## config.mk

```make
export PLATFORM = ihp-sg13g2
export DESIGN_NAME = poly_stream_out_flat
export DESIGN_NICKNAME = d
export VERILOG_FILES = /design/src/rtl/poly_stream_if.sv /design/src/rtl/poly_stream_out.sv /design/src/flat_wrapper.sv
export SDC_FILE = /design/constraint.sdc
export NUM_CORES = 1
export LEC_CHECK = 0
export BUFFER_PORTS_ARGS = -buffer_cell sg13g2_buf_4
export CAP_MARGIN = 0
export CORE_AREA = 18 18 199 274
export DETAILED_ROUTE_END_ITERATION = 6
export DIE_AREA = 0 0 217 292
export HOLD_SLACK_MARGIN = 0.05
export PLACE_DENSITY = 0.75
export SYNTH_ARGS = -nofsm -noshare
export SYNTH_HDL_FRONTEND = slang
export SYNTH_SLANG_ARGS = --single-unit
```

## constraint.sdc

```tcl
create_clock -name clk -period 1.1 [get_ports clk]
set_input_delay 0.11 -clock clk [delete_from_list [all_inputs] [get_ports clk]]
set_output_delay 0.11 -clock clk [all_outputs]
set_load 0.01 [all_outputs]
```

## src/rtl/poly_stream_if.sv

```systemverilog
// Bundle for poly_stream_out: control pulses, BRAM read port, coefficient stream
// and the FSM state for debug/checker binding.
interface poly_stream_if;
  logic        start;
  logic        busy;
  logic        done;
  logic        rd_en;
  logic [5:0]  rd_addr;
  logic [95:0] rd_data;
  // Stream: a beat transfers only in a cycle where m_valid and m_ready are both
  // high; once m_valid rises, m_valid/m_data/m_last hold until that happens.
  logic        m_valid;
  logic        m_ready;
  logic [23:0] m_data;
  logic        m_last;
  logic [1:0]  state;

  modport master (
    input  start, rd_data, m_ready,
    output busy, done, rd_en, rd_addr, m_valid, m_data, m_last, state
  );

  modport slave (
    output start, rd_data, m_ready,
    input  busy, done, rd_en, rd_addr, m_valid, m_data, m_last, state
  );
endinterface

```

## src/rtl/poly_stream_out.sv

```systemverilog
// Unloads one 256-coefficient polynomial (64 x 96-bit BRAM words) as a 24-bit stream.
// Optional macro POLY_STREAM_FREEZE_EN folds lane values from [0,2Q) into [0,Q).
module poly_stream_out (
  input  logic          clk,
  input  logic          rst,
  poly_stream_if.master bus
);
  typedef enum logic [1:0] {
    IDLE   = 2'd0,
    FILL   = 2'd1,
    STREAM = 2'd2,
    FLUSH  = 2'd3
  } state_t;

  localparam logic [23:0] Q = 24'd8380417;

  state_t      state_q;
  logic        busy_q;
  logic        done_q;
  logic        rd_en_q;
  logic        pend_q;
  logic [5:0]  rd_addr_q;
  logic [6:0]  rd_cnt_q;
  logic [95:0] cur_q;
  logic [95:0] hold_q;
  logic        cur_valid_q;
  logic        hold_full_q;
  logic [1:0]  lane_q;
  logic [5:0]  cur_idx_q;
  logic [5:0]  load_cnt_q;

  logic        fire;
  logic        last_fire;
  logic        cur_free;
  logic        pend_to_cur;
  logic        pend_to_hold;
  logic        issue;
  logic [23:0] lane_val;
  logic [23:0] coef;

  always_comb begin
    fire         = cur_valid_q & bus.m_ready;
    last_fire    = fire & (cur_idx_q == 6'd63) & (lane_q == 2'd3);
    // Current word slot is reusable when empty or its last lane leaves this cycle.
    cur_free     = ~cur_valid_q | (fire & (lane_q == 2'd3));
    pend_to_cur  = pend_q & cur_free & ~hold_full_q;
    pend_to_hold = pend_q & ~pend_to_cur;
    // One read in flight at most, and only into an empty holding register.
    issue        = ((state_q == FILL) || (state_q == STREAM)) & ~hold_full_q &
                   ~rd_en_q & ~pend_q & ~rd_cnt_q[6];
    case (lane_q)
      2'd0:    lane_val = cur_q[23:0];
      2'd1:    lane_val = cur_q[47:24];
      2'd2:    lane_val = cur_q[71:48];
      default: lane_val = cur_q[95:72];
    endcase
  end

`ifdef POLY_STREAM_FREEZE_EN
  assign coef = (lane_val >= Q) ? (lane_val - Q) : lane_val;
`else
  assign coef = lane_val;
`endif

  always_ff @(posedge clk) begin
    if (rst) begin
      state_q     <= IDLE;
      busy_q      <= 1'b0;
      done_q      <= 1'b0;
      rd_en_q     <= 1'b0;
      pend_q      <= 1'b0;
      rd_addr_q   <= 6'd0;
      rd_cnt_q    <= 7'd0;
      cur_q       <= '0;
      hold_q      <= '0;
      cur_valid_q <= 1'b0;
      hold_full_q <= 1'b0;
      lane_q      <= 2'd0;
      cur_idx_q   <= 6'd0;
      load_cnt_q  <= 6'd0;
    end else begin
      done_q  <= 1'b0;
      rd_en_q <= 1'b0;
      pend_q  <= rd_en_q;

      case (state_q)
        IDLE: begin
          if (bus.start) begin
            state_q    <= FILL;
            busy_q     <= 1'b1;
            rd_en_q    <= 1'b1;
            rd_addr_q  <= 6'd0;
            rd_cnt_q   <= 7'd1;
            load_cnt_q <= 6'd0;
          end
        end
        FILL: begin
          if (pend_to_cur) state_q <= STREAM;
        end
        STREAM: begin
          if (issue && (rd_cnt_q == 7'd63)) state_q <= FLUSH;
        end
        FLUSH: begin
          if (last_fire) begin
            state_q <= IDLE;
            busy_q  <= 1'b0;
            done_q  <= 1'b1;
          end
        end
        default: state_q <= IDLE;
      endcase

      if (issue) begin
        rd_en_q   <= 1'b1;
        rd_addr_q <= rd_cnt_q[5:0];
        rd_cnt_q  <= rd_cnt_q + 7'd1;
      end

      if (cur_free) begin
        if (hold_full_q || pend_q) begin
          cur_q       <= hold_full_q ? hold_q : bus.rd_data;
          cur_valid_q <= 1'b1;
          lane_q      <= 2'd0;
          cur_idx_q   <= load_cnt_q;
          load_cnt_q  <= load_cnt_q + 6'd1;
        end else begin
          cur_valid_q <= 1'b0;
        end
      end else if (fire) begin
        lane_q <= lane_q + 2'd1;
      end

      if (pend_to_hold) begin
        hold_q      <= bus.rd_data;
        hold_full_q <= 1'b1;
      end else if (cur_free && hold_full_q) begin
        hold_full_q <= 1'b0;
      end
    end
  end

  assign bus.busy    = busy_q;
  assign bus.done    = done_q;
  assign bus.rd_en   = rd_en_q;
  assign bus.rd_addr = rd_addr_q;
  assign bus.m_valid = cur_valid_q;
  assign bus.m_data  = cur_valid_q ? coef : 24'd0;
  assign bus.m_last  = cur_valid_q & (cur_idx_q == 6'd63) & (lane_q == 2'd3);
  assign bus.state   = state_q;
endmodule

```

## src/flat_wrapper.sv

```systemverilog
// flat-port wrapper written by rule: the top's interface ports become plain ports
module poly_stream_out_flat 
  (clk, rst, bus_start, bus_rd_data, bus_m_ready, bus_busy, bus_done, bus_rd_en, bus_rd_addr, bus_m_valid, bus_m_data, bus_m_last, bus_state);
  poly_stream_if bus_i ();
  input  logic clk;
  input  logic rst;
  input wire logic [$bits(bus_i.start)-1:0] bus_start;
  input wire logic [$bits(bus_i.rd_data)-1:0] bus_rd_data;
  input wire logic [$bits(bus_i.m_ready)-1:0] bus_m_ready;
  output wire logic [$bits(bus_i.busy)-1:0] bus_busy;
  output wire logic [$bits(bus_i.done)-1:0] bus_done;
  output wire logic [$bits(bus_i.rd_en)-1:0] bus_rd_en;
  output wire logic [$bits(bus_i.rd_addr)-1:0] bus_rd_addr;
  output wire logic [$bits(bus_i.m_valid)-1:0] bus_m_valid;
  output wire logic [$bits(bus_i.m_data)-1:0] bus_m_data;
  output wire logic [$bits(bus_i.m_last)-1:0] bus_m_last;
  output wire logic [$bits(bus_i.state)-1:0] bus_state;
  assign bus_i.start = bus_start;
  assign bus_i.rd_data = bus_rd_data;
  assign bus_i.m_ready = bus_m_ready;
  assign bus_busy = bus_i.busy;
  assign bus_done = bus_i.done;
  assign bus_rd_en = bus_i.rd_en;
  assign bus_rd_addr = bus_i.rd_addr;
  assign bus_m_valid = bus_i.m_valid;
  assign bus_m_data = bus_i.m_data;
  assign bus_m_last = bus_i.m_last;
  assign bus_state = bus_i.state;
  poly_stream_out u_core (.clk(clk), .rst(rst), .bus(bus_i));
endmodule
```

## After elaboration in Yosys (flattened, before gate mapping)

Cells that the tools add are included.

- Logic and storage cells: 99
- Flip-flop bits (word level): 227
- ROM bits: 0
- RAM bits: 0
- Memories kept: 0
- Bits in latches: 0

- Div/mod/pow operators: 0
- Muxes and demuxes: 31
- Multipliers: 0
- Bitwise logic cells: 21
- Reductions and logical operators: 17
- Eq/ne operators: 13
- Magnitude comparators: 0
- Shift operators: 0
- Add/subtract/negate cells: 3

Operators with widths:

| operator | count |
|---|---|
| 2-to-1 mux 96 bit | 1 |
| one-hot mux 24 bit (3 select lines) | 1 |
| 2-to-1 mux 6 bit | 7 |
| 2-to-1 mux 24 bit | 1 |
| 2-to-1 mux 7 bit | 3 |
| 2-to-1 mux 2 bit | 7 |
| AND 1 bit | 13 |
| nonzero test 2 bit | 5 |
| 2-to-1 mux 1 bit | 9 |
| == test 2 bit, second input constant | 4 |
| one-hot mux 2 bit (4 select lines) | 1 |
| adder 7 x 1 -> 7 bit, second input constant | 1 |
| == test 7 x 6 -> 1 bit, second input constant | 1 |
| NOT 1 bit | 7 |
| adder 6 x 1 -> 6 bit, second input constant | 1 |
| == test 6 bit, second input constant | 1 |
| inequality test 2 bit, second input constant | 3 |
| AND reduction 2 bit | 3 |
| == test 2 x 1 -> 1 bit, second input constant | 2 |
| zero test 2 bit | 2 |
| inequality test 2 x 1 -> 1 bit, second input constant | 2 |
| AND reduction 4 bit | 1 |
| AND reduction 3 bit | 1 |
| adder 2 x 1 -> 2 bit, second input constant | 1 |
| other kinds (5) | 7 |

## Depth between registers and ports, before layout

Gate-level depths: netlist of run 1.

- Depth in word-level cells: 9
- Depth in mapped cells: 8
- Depth with buffers taken out: 4

## Least setup slack after synthesis of run 1

OpenSTA, ideal clock, no wires.

- Path kind: reg2reg
- Start: register u_core.hold_full_q
- End: register u_core.state_q[0], in the netlist u_core.bus.state[0]
- Cell stages (with the launch flop): 7
- Setup slack: 0.036 ns
- Path buffers: 2
- Setup time: 0.116 ns
- Clock period less this slack: 1.064 ns
- Arrival: 0.948 ns
- Data required time: 0.984 ns
- Cell sequence: dfrbpq_1 -> buf_8 -> or4_1 -> buf_4 -> nor4_2 -> and4_1 -> or3_1

- Longest elaborated chain between the ends: 8

RTL lines:

| item | line | text |
|---|---|---|
| from (decl) | poly_stream_out.sv:27 | `logic hold_full_q;` |
| from (signal assigned) | poly_stream_out.sv:77 | `hold_full_q <= 1'b0;` |
| from (signal assigned) | poly_stream_out.sv:135 | `hold_full_q <= 1'b1;` |
| from (signal assigned) | poly_stream_out.sv:137 | `hold_full_q <= 1'b0;` |
| NOT 1 bit (*) | poly_stream_out.sv:46, poly_stream_out.sv:49 |  |
| AND 1 bit (2 in series) | poly_stream_out.sv:49 | `issue = ((state_q == FILL) \|\| (state_q == STREAM)) & ~hold_full_q &` |
| AND 1 bit (2 in series) | poly_stream_out.sv:50 | `~rd_en_q & ~pend_q & ~rd_cnt_q[6];` |
| logical AND 1 bit | poly_stream_out.sv:101 | `if (issue && (rd_cnt_q == 7'd63)) state_q <= FLUSH;` |
| inequality test 2 bit (no source line) | -- |  |
| AND reduction 4 bit (no source line) (*) | -- |  |
| to (signal assigned) | poly_stream_out.sv:98 | `if (pend_to_cur) state_q <= STREAM;` |
| to (signal assigned) | poly_stream_out.sv:101 |  |
| to (signal assigned) | poly_stream_out.sv:105 | `state_q <= IDLE;` |
| to (decl) | poly_stream_out.sv:17 | `state_t state_q;` |

Mark *: on every way between the ends. The rest lies on a longest branch, timed or not.
A chain may end at the register's enable or synchronous reset.

## Worst setup path after layout of run 1

- Start: register u_core.lane_q[0]
- End: output port bus_m_data[18]

- Longest elaborated chain between the ends: 3

RTL lines:

| item | line | text |
|---|---|---|
| from (decl) | poly_stream_out.sv:28 | `logic [1:0] lane_q;` |
| from (signal assigned) | poly_stream_out.sv:130 | `lane_q <= lane_q + 2'd1;` |
| == test 2 bit, or another cell as far along | poly_stream_out.sv:51 | `case (lane_q)` |
| one-hot mux 24 bit (3 select lines) (*) | poly_stream_out.sv:51 |  |
| 2-to-1 mux 24 bit (*) | poly_stream_out.sv:147 | `assign bus.m_data = cur_valid_q ? coef : 24'd0;` |
| to (decl) | flat_wrapper.sv:15 | `output wire logic [$bits(bus_i.m_data)-1:0] bus_m_data;` |

Marks and branches as above.

==> flow_summary.toml, run 1 <==
[status]
status = "finished, violations left"
violations = "setup timing"

[floorplan]
core-area_um2 = 45700
start_util_pct = 48.6
num_tap_cells = 0
die_x_um = 217
ios = 137
placementRows = 67
dieArea_um2 = 63400
die_h_um = 292

[cts]
clk_path_buf_depth = 3
cts_buffers = 38
path_clk_slew_ns = 0.02
clk_latency_ns = 0.29
htree_levels = 3
clock-sinks = 227
clockRootBuffer = "buf_8"
cts_tree = "done"

[critical_path]
rrSetupSlack_ns = -0.12
rr_worst_depth = 10
endpoint_kind = "primary output"
crit_fanout = 7
critPathKind = "flip-flop to primary output"
path_common_cell = "buf_16"
start_kind = "flip-flop"
cp_slowest_cell = "mux4_1"
r2r_start = "u_core.lane_q[0]"
path_cells = "buf_8 > buf_16 > buf_16 > mux4_1 > and2_1 > buf_4"
cp_slowest_stage_delay_ns = 0.25
critical_path.startpoint = "u_core.lane_q[0]"
timing.rr.end = "u_core.bus.busy"
critPathArrivalTime_ns = 1.18
worst_ep_required_time_ns = 0.99

[global_routing]
grt_pass1_vias = 10341
antenna_found_initial = 0
track_usage_pct = 9.95
grt-ovfl-total = 0
grt_max_degree = 9
grt_pass1_wl_mm = 73.1

[final_layout]
antenna_cells = 0
fill_cells = 1919
fin_util_pct = 69.3
final-seq-area_um2 = 11100
multiInputGateArea_um2 = 11000
syn_to_final_growth_pct = 42.6
final_cell_count_no_fill = 1734
layout-drive-gt1-share_pct = 30.4
nets = 1832

[route]
vias = 9860
drt_wl_total_mm = 49.5
routedWlPerCell_um = 28.6
dr_wl_metal3_mm = 19.7
dr.pass1.iters = 5
wl_metal2_mm = 27.5
wl_metal4_mm = 2.27
first_iter_violations = 557
ant_nets = 0
vias_per_cell = 5.69
drc = 0

[sta]
rsz0062_at_grt = "true"
slew_headroom_pct = 90.9
slew_violations = 0
setup_viol_count_final = 170
fanout_violations = 0
worstMarginPinSlew_ns = 0.227
clock.fmax_mhz = 777
fin_crit_sh_pct = 117
fin_worst_skew_ns = 0.00444
layout_min_cycle_time_ns = 1.29
layout_setup_ws_ns = -0.187
finalHoldViolations = 0

[worst_hold_path]
min_to = "u_core.hold_q[35]"
hold_depth = 3
hold_start = "bus_rd_data[35]"
hold_path_class = "primary input to flip-flop"

[place]
io_buffers = 136
dp_hpwl_mm = 36.9
post-place-ws_ns = -0.179
gp_congestion = 0.495
dp.cells = 1648

[synth]
synth-seq-cells = 227
ys_seq_area_share_pct = 50.1
synth_area_leaders = "dfrbpq_1 50%, mux2_1 16%, nor2b_1 8.0%"
syn-instance-count = 1198
synth.avg_cell_area_um2 = 18.5
synth_top_area_share_pct = 50.1
syn-cell-area_um2 = 22200
synth_cell_types = 31
ys_warn_count = 1
yosys.area.top_type = "dfrbpq_1"

[power_and_ir_drop]
peakVddDrop_mv = 12.2
power_density_nw_per_um2 = 680
leakagePower_nw = 1190
power_w = 0.0215

[run]
drv_cap = 0
[critical path: cells and delay by family, from the launching register on]
family / cells / cell delay (ns)
buf+inv: 4 / 0.33
flops: 1 / 0.19
mux: 1 / 0.25
simple gates: 1 / 0.12
[through the flow]
stage                     instance area (µm²)  hold WS [ns]  setup TNS (ns)
after floorplan                         23800         0.276               0
after global placement                  27000         0.286          -0.388
after detailed placement                27000         0.297           -4.82
after CTS                               30200        0.0504           -5.07
after global routing                    31700        0.0506          -17.64
final                                   31700        0.0849           -5.69
[sequential cells by signal, indices dropped and copies added, names as in the netlist]
signal              count
u_core.lane_q           2
u_core.cur_q           96
u_core.pend_q           1
u_core.hold_full_q      1
u_core.rd_cnt_q         7
u_core.bus.m_valid      1
u_core.load_cnt_q       6
u_core.hold_q          96
u_core.bus.rd_en        1
u_core.cur_idx_q        6
u_core.bus.busy         1
u_core.bus.done         1
u_core.bus.state        2
u_core.bus.rd_addr      6
[power by group]
group	switching (W)	internal (W)
combinational	0.00102	0.00128
sequential	0.000165	0.0116
clock	0.00250	0.00495
[layout by cell type (no fill, tap or decap)]
cell and n:
and3_1 3, nor2_2 120, a22oi_1 2, buf_2 37
or4_1 1, dfrbpq_1 222, buf_1 91, buf_4 147
and2_2 5, buf_8 55, or3_1 2, nand2_2 1
o21ai_1 9, mux2_1 193, a21o_2 1, nor2b_1 195
a21oi_2 7, inv_1 3, nand2_1 28, nand3_1 20
and2_1 24, mux4_1 24, nand4_1 2, nor2_1 82
buf_16 71, nor2b_2 1, a21o_1 1, dfrbpq_2 5
nor4_2 3, tiehi 227, nand3b_1 3, xor2_1 3
nor3_2 75, dlygate4sd3_1 11, nor3_1 28, a21oi_1 24
xnor2_1 3, and4_1 1, nand2b_1 4
[synth_stat cells]
master / n
or3_1: 2
and4_1: 1
mux2_1: 193
nor3_1: 103
nand2b_1: 4
buf_2: 30
nor2_2: 2
nor2_1: 200
and3_1: 3
o21ai_1: 9
a22oi_1: 2
nor2b_1: 196
a21o_1: 2
tiehi: 1
nand2_1: 29
xnor2_1: 3
or4_1: 1
and2_1: 29
buf_8: 10
nand4_1: 2
buf_4: 13
dfrbpq_1: 227
nor4_2: 2
a21oi_1: 31
mux4_1: 24
buf_1: 49
inv_1: 3
xor2_1: 3
nand3_1: 20
nand3b_1: 3
nor4_1: 1
[cells by family after synthesis]
group                  count (synthesis)  share of synthesized area, %
flip-flops                           227                          50.1
AO/OA/AOI/OAI                         44                          1.85
XOR/XNOR                               6                         0.392
buffers and inverters                105                          4.82
AND/OR/NAND/NOR                      598                          22.9
multiplexers                         217                          19.9
other                                  1                        0.0327
[how the worst max path moves through the flow]
stage | cells past startpoint | to
final | 6 | bus_m_data[18]
after global placement | 8 | u_core.cur_q[84]
after CTS | 6 | bus_m_data[16]
after detailed placement | 7 | u_core.cur_q[24]
after floorplan | 6 | u_core.bus.state[0]
after global routing | 7 | bus_m_last
[routing by layer]
metal	share of wire, %	global-route usage, %
Metal4	4.6	0.105
Metal2	56	26.8
Metal3	40	14.4
Metal5	0	0
[area by class of cell]
cell class	count	area share (%)
clock buffer	42	5.40
inverter	3	0.0516
multi-input combinational	865	34.9
sequential	227	35.2
tie	227	5.20
timing repair buffer	370	19.3
[timing repair]
item | CTS | global route
pin swaps | 86 | 44
cloned | 0 | 0
resized for setup | 187 | 171
hold buffers | 1 | 10
setup endpoints to repair | 144 | 231
hold endpoints to repair | 1 | 10
setup buffers | 22 | 17
Power figures use the tool's default switching activity.
==> inputs of run 2 (changes only) <==
Settings changed: CORE_AREA 18 18 199 274 to 18 18 192 265, DIE_AREA 0 0 217 292 to 0 0 210 283, GPL_TIMING_DRIVEN set to 0, PLACE_DENSITY 0.75 to 0.8.
==> run 2 against run 1 <==
Against the previous run:
- the run still ends with setup timing unresolved
- sequential power barely moved
- register-to-register slack got worse by 0.26 ns
- hold slack got worse by 0.013 ns
- critical path depth rose by 6
- routed wire length rose by 53%
==> flow_summary.toml, run 2 (synthesis results as in run 1) <==
[route]
routedWlPerCell_um = 42.3
wl_metal4_mm = 11.5
ant_nets = 0
vias_per_cell = 6.90
drc = 0
drt_wl_total_mm = 75.8
highest-signal-layer = "Metal5"
dr_wl_metal3_mm = 26.6
vias = 12372
dr.pass1.iters = 5
first_iter_violations = 1236
wl_metal2_mm = 37.6

[sta]
worstMarginPinSlew_ns = 0.334
slew_headroom_pct = 86.7
rsz0062_at_grt = "true"
setup_viol_count_final = 247
layout_setup_ws_ns = -0.383
setup_tns_ns = -57.77
finalHoldViolations = 0
fin_crit_sh_pct = 135
fanout_violations = 0
slew_violations = 0
layout_min_cycle_time_ns = 1.48
clock.fmax_mhz = 674
fin_worst_skew_ns = 0.00926

[worst_hold_path]
hold_path_class = "primary input to flip-flop"
hold_start = "bus_rd_data[37]"
hold_depth = 3

[global_routing]
grt_pass1_wl_mm = 94.9
grt_pass1_vias = 11504
antenna_found_initial = 0
track_usage_pct = 14.4
grt-ovfl-total = 0
grt_max_degree = 9

[floorplan]
placementRows = 65
die_h_um = 283
num_tap_cells = 0
core-area_um2 = 42700
start_util_pct = 52.0
ios = 137
dieArea_um2 = 59400
die_x_um = 210

[power_and_ir_drop]
peakVddDrop_mv = 22.8
leakagePower_nw = 947
power_density_nw_per_um2 = 655

[final_layout]
nets = 1892
final_area_um2 = 34500
final_cell_mix = "227 x tiehi, 218 x dfrbpq_1, 195 x nor2b_1"
final-seq-area_um2 = 11100
reg_top3 = "u_core.cur_q (96), u_core.hold_q (96), u_core.rd_cnt_q (7)"
syn_to_final_growth_pct = 55.6
layout-drive-gt1-share_pct = 34.2
multiInputGateArea_um2 = 11100
final_common_cell = "tiehi"
fill_cells = 1268
antenna_cells = 0

[critical_path]
crit_cells = 12
start_kind = "flip-flop"
critical_path.startpoint = "u_core.lane_q[0]"
worst_ep_required_time_ns = 1.25
critPathArrivalTime_ns = 1.64
critPathKind = "flip-flop to flip-flop"
crit_fanout = 8
path_buf_inv = 8
path_common_cell = "buf_16"
rrSetupSlack_ns = -0.38
endpoint_kind = "flip-flop"
path_cells = "buf_1 > nand3_1 > buf_2 > buf_4 > a21oi_2 > buf_8 > buf_16 > buf_16 > buf_16 > buf_16 > nand2_1 > a21oi_1"
cp_slowest_stage_delay_ns = 0.19
rr_worst_depth = 12
cp_slowest_cell = "dfrbpq_2"
crit_family = "buffers and inverters"
r2r_start = "u_core.lane_q[0]"

[place]
io_buffers = 135
dpl_cell_area_um2 = 26400
dp_hpwl_mm = 39.2
gp_congestion = 0.506

[cts]
path_clk_slew_ns = 0.03
clock-sinks = 227
clk_latency_ns = 0.31
clockRootBuffer = "buf_8"
htree_levels = 3
cts_buffers = 38
clk_path_buf_depth = 3
cts_tree = "done"

[run]
drv_cap = 0

[status]
violations = "setup timing"
status = "finished, violations left"
-- run 2: cell count changes in the layout (fill, tap and decap cells not counted), sizes merged --
cell         previous run  this run
dlygate4sd3            11        15
buf                   401       457
-- run 2: worst paths after layout --
path,to
setup reg to reg,u_core.load_cnt_q[2]
setup / recovery,u_core.load_cnt_q[2]
hold / removal,u_core.hold_q[37]
hold reg to reg,u_core.bus.rd_addr[4]
-- run 2: per-stage QoR --
| stage | instances | utilization, % | power, W | setup WS [ns] | hold WS, ns |
|---|---|---|---|---|---|
| 2_1_floorplan | 1424 | - | 0.0128 | 0.0363 | 0.276 |
| 3_3_place_gp | 1559 | 60.4 | 0.0134 | -0.179 | 0.287 |
| 3_5_place_dp | 1649 | 61.9 | 0.0135 | -1.09 | 0.294 |
| 4_1_cts | 1745 | 77.8 | 0.0217 | -0.247 | 0.0506 |
| 5_1_grt | 1794 | 80.9 | 0.0229 | -0.424 | 0.0446 |
| 6_report | 1794 | 80.9 | 0.0226 | -0.383 | 0.0723 |
-- run 2: routing by layer --
metal	vias to the layer above	track usage, %
Metal5	-	0
Metal4	33	2.76
Metal3	1040	17.9
Metal2	6070	39.8
Metal1	5229	-
-- run 2: area by class of cell --
class | count | area share, %
multi-input combinational | 865 | 32.2
tie | 227 | 4.77
sequential | 227 | 32.3
inverter | 3 | 0.0473
clock buffer | 42 | 4.95
timing repair buffer | 343 | 20.8
buffer | 87 | 4.97
-- run 2: timing repair --
action	CTS	global route
hold buffers	6	9
endpoints found under the hold margin	6	9
endpoints found under the setup margin	249	250
pin swaps	99	119
setup buffers	53	61
resized for setup	543	171
-- run 2: tightest hold or removal path, stage by stage --
cell     delay (ns)
buf_4          0.06
nor2b_1        0.07
mux2_1         0.10
-- run 2: power breakdown --
group	internal, W	total [W]	switching [W]
combinational	0.00163	0.00302	0.00139
sequential	0.0116	0.0118	0.000217
clock	0.00495	0.00776	0.00280
total	0.0182	0.0226	0.00441
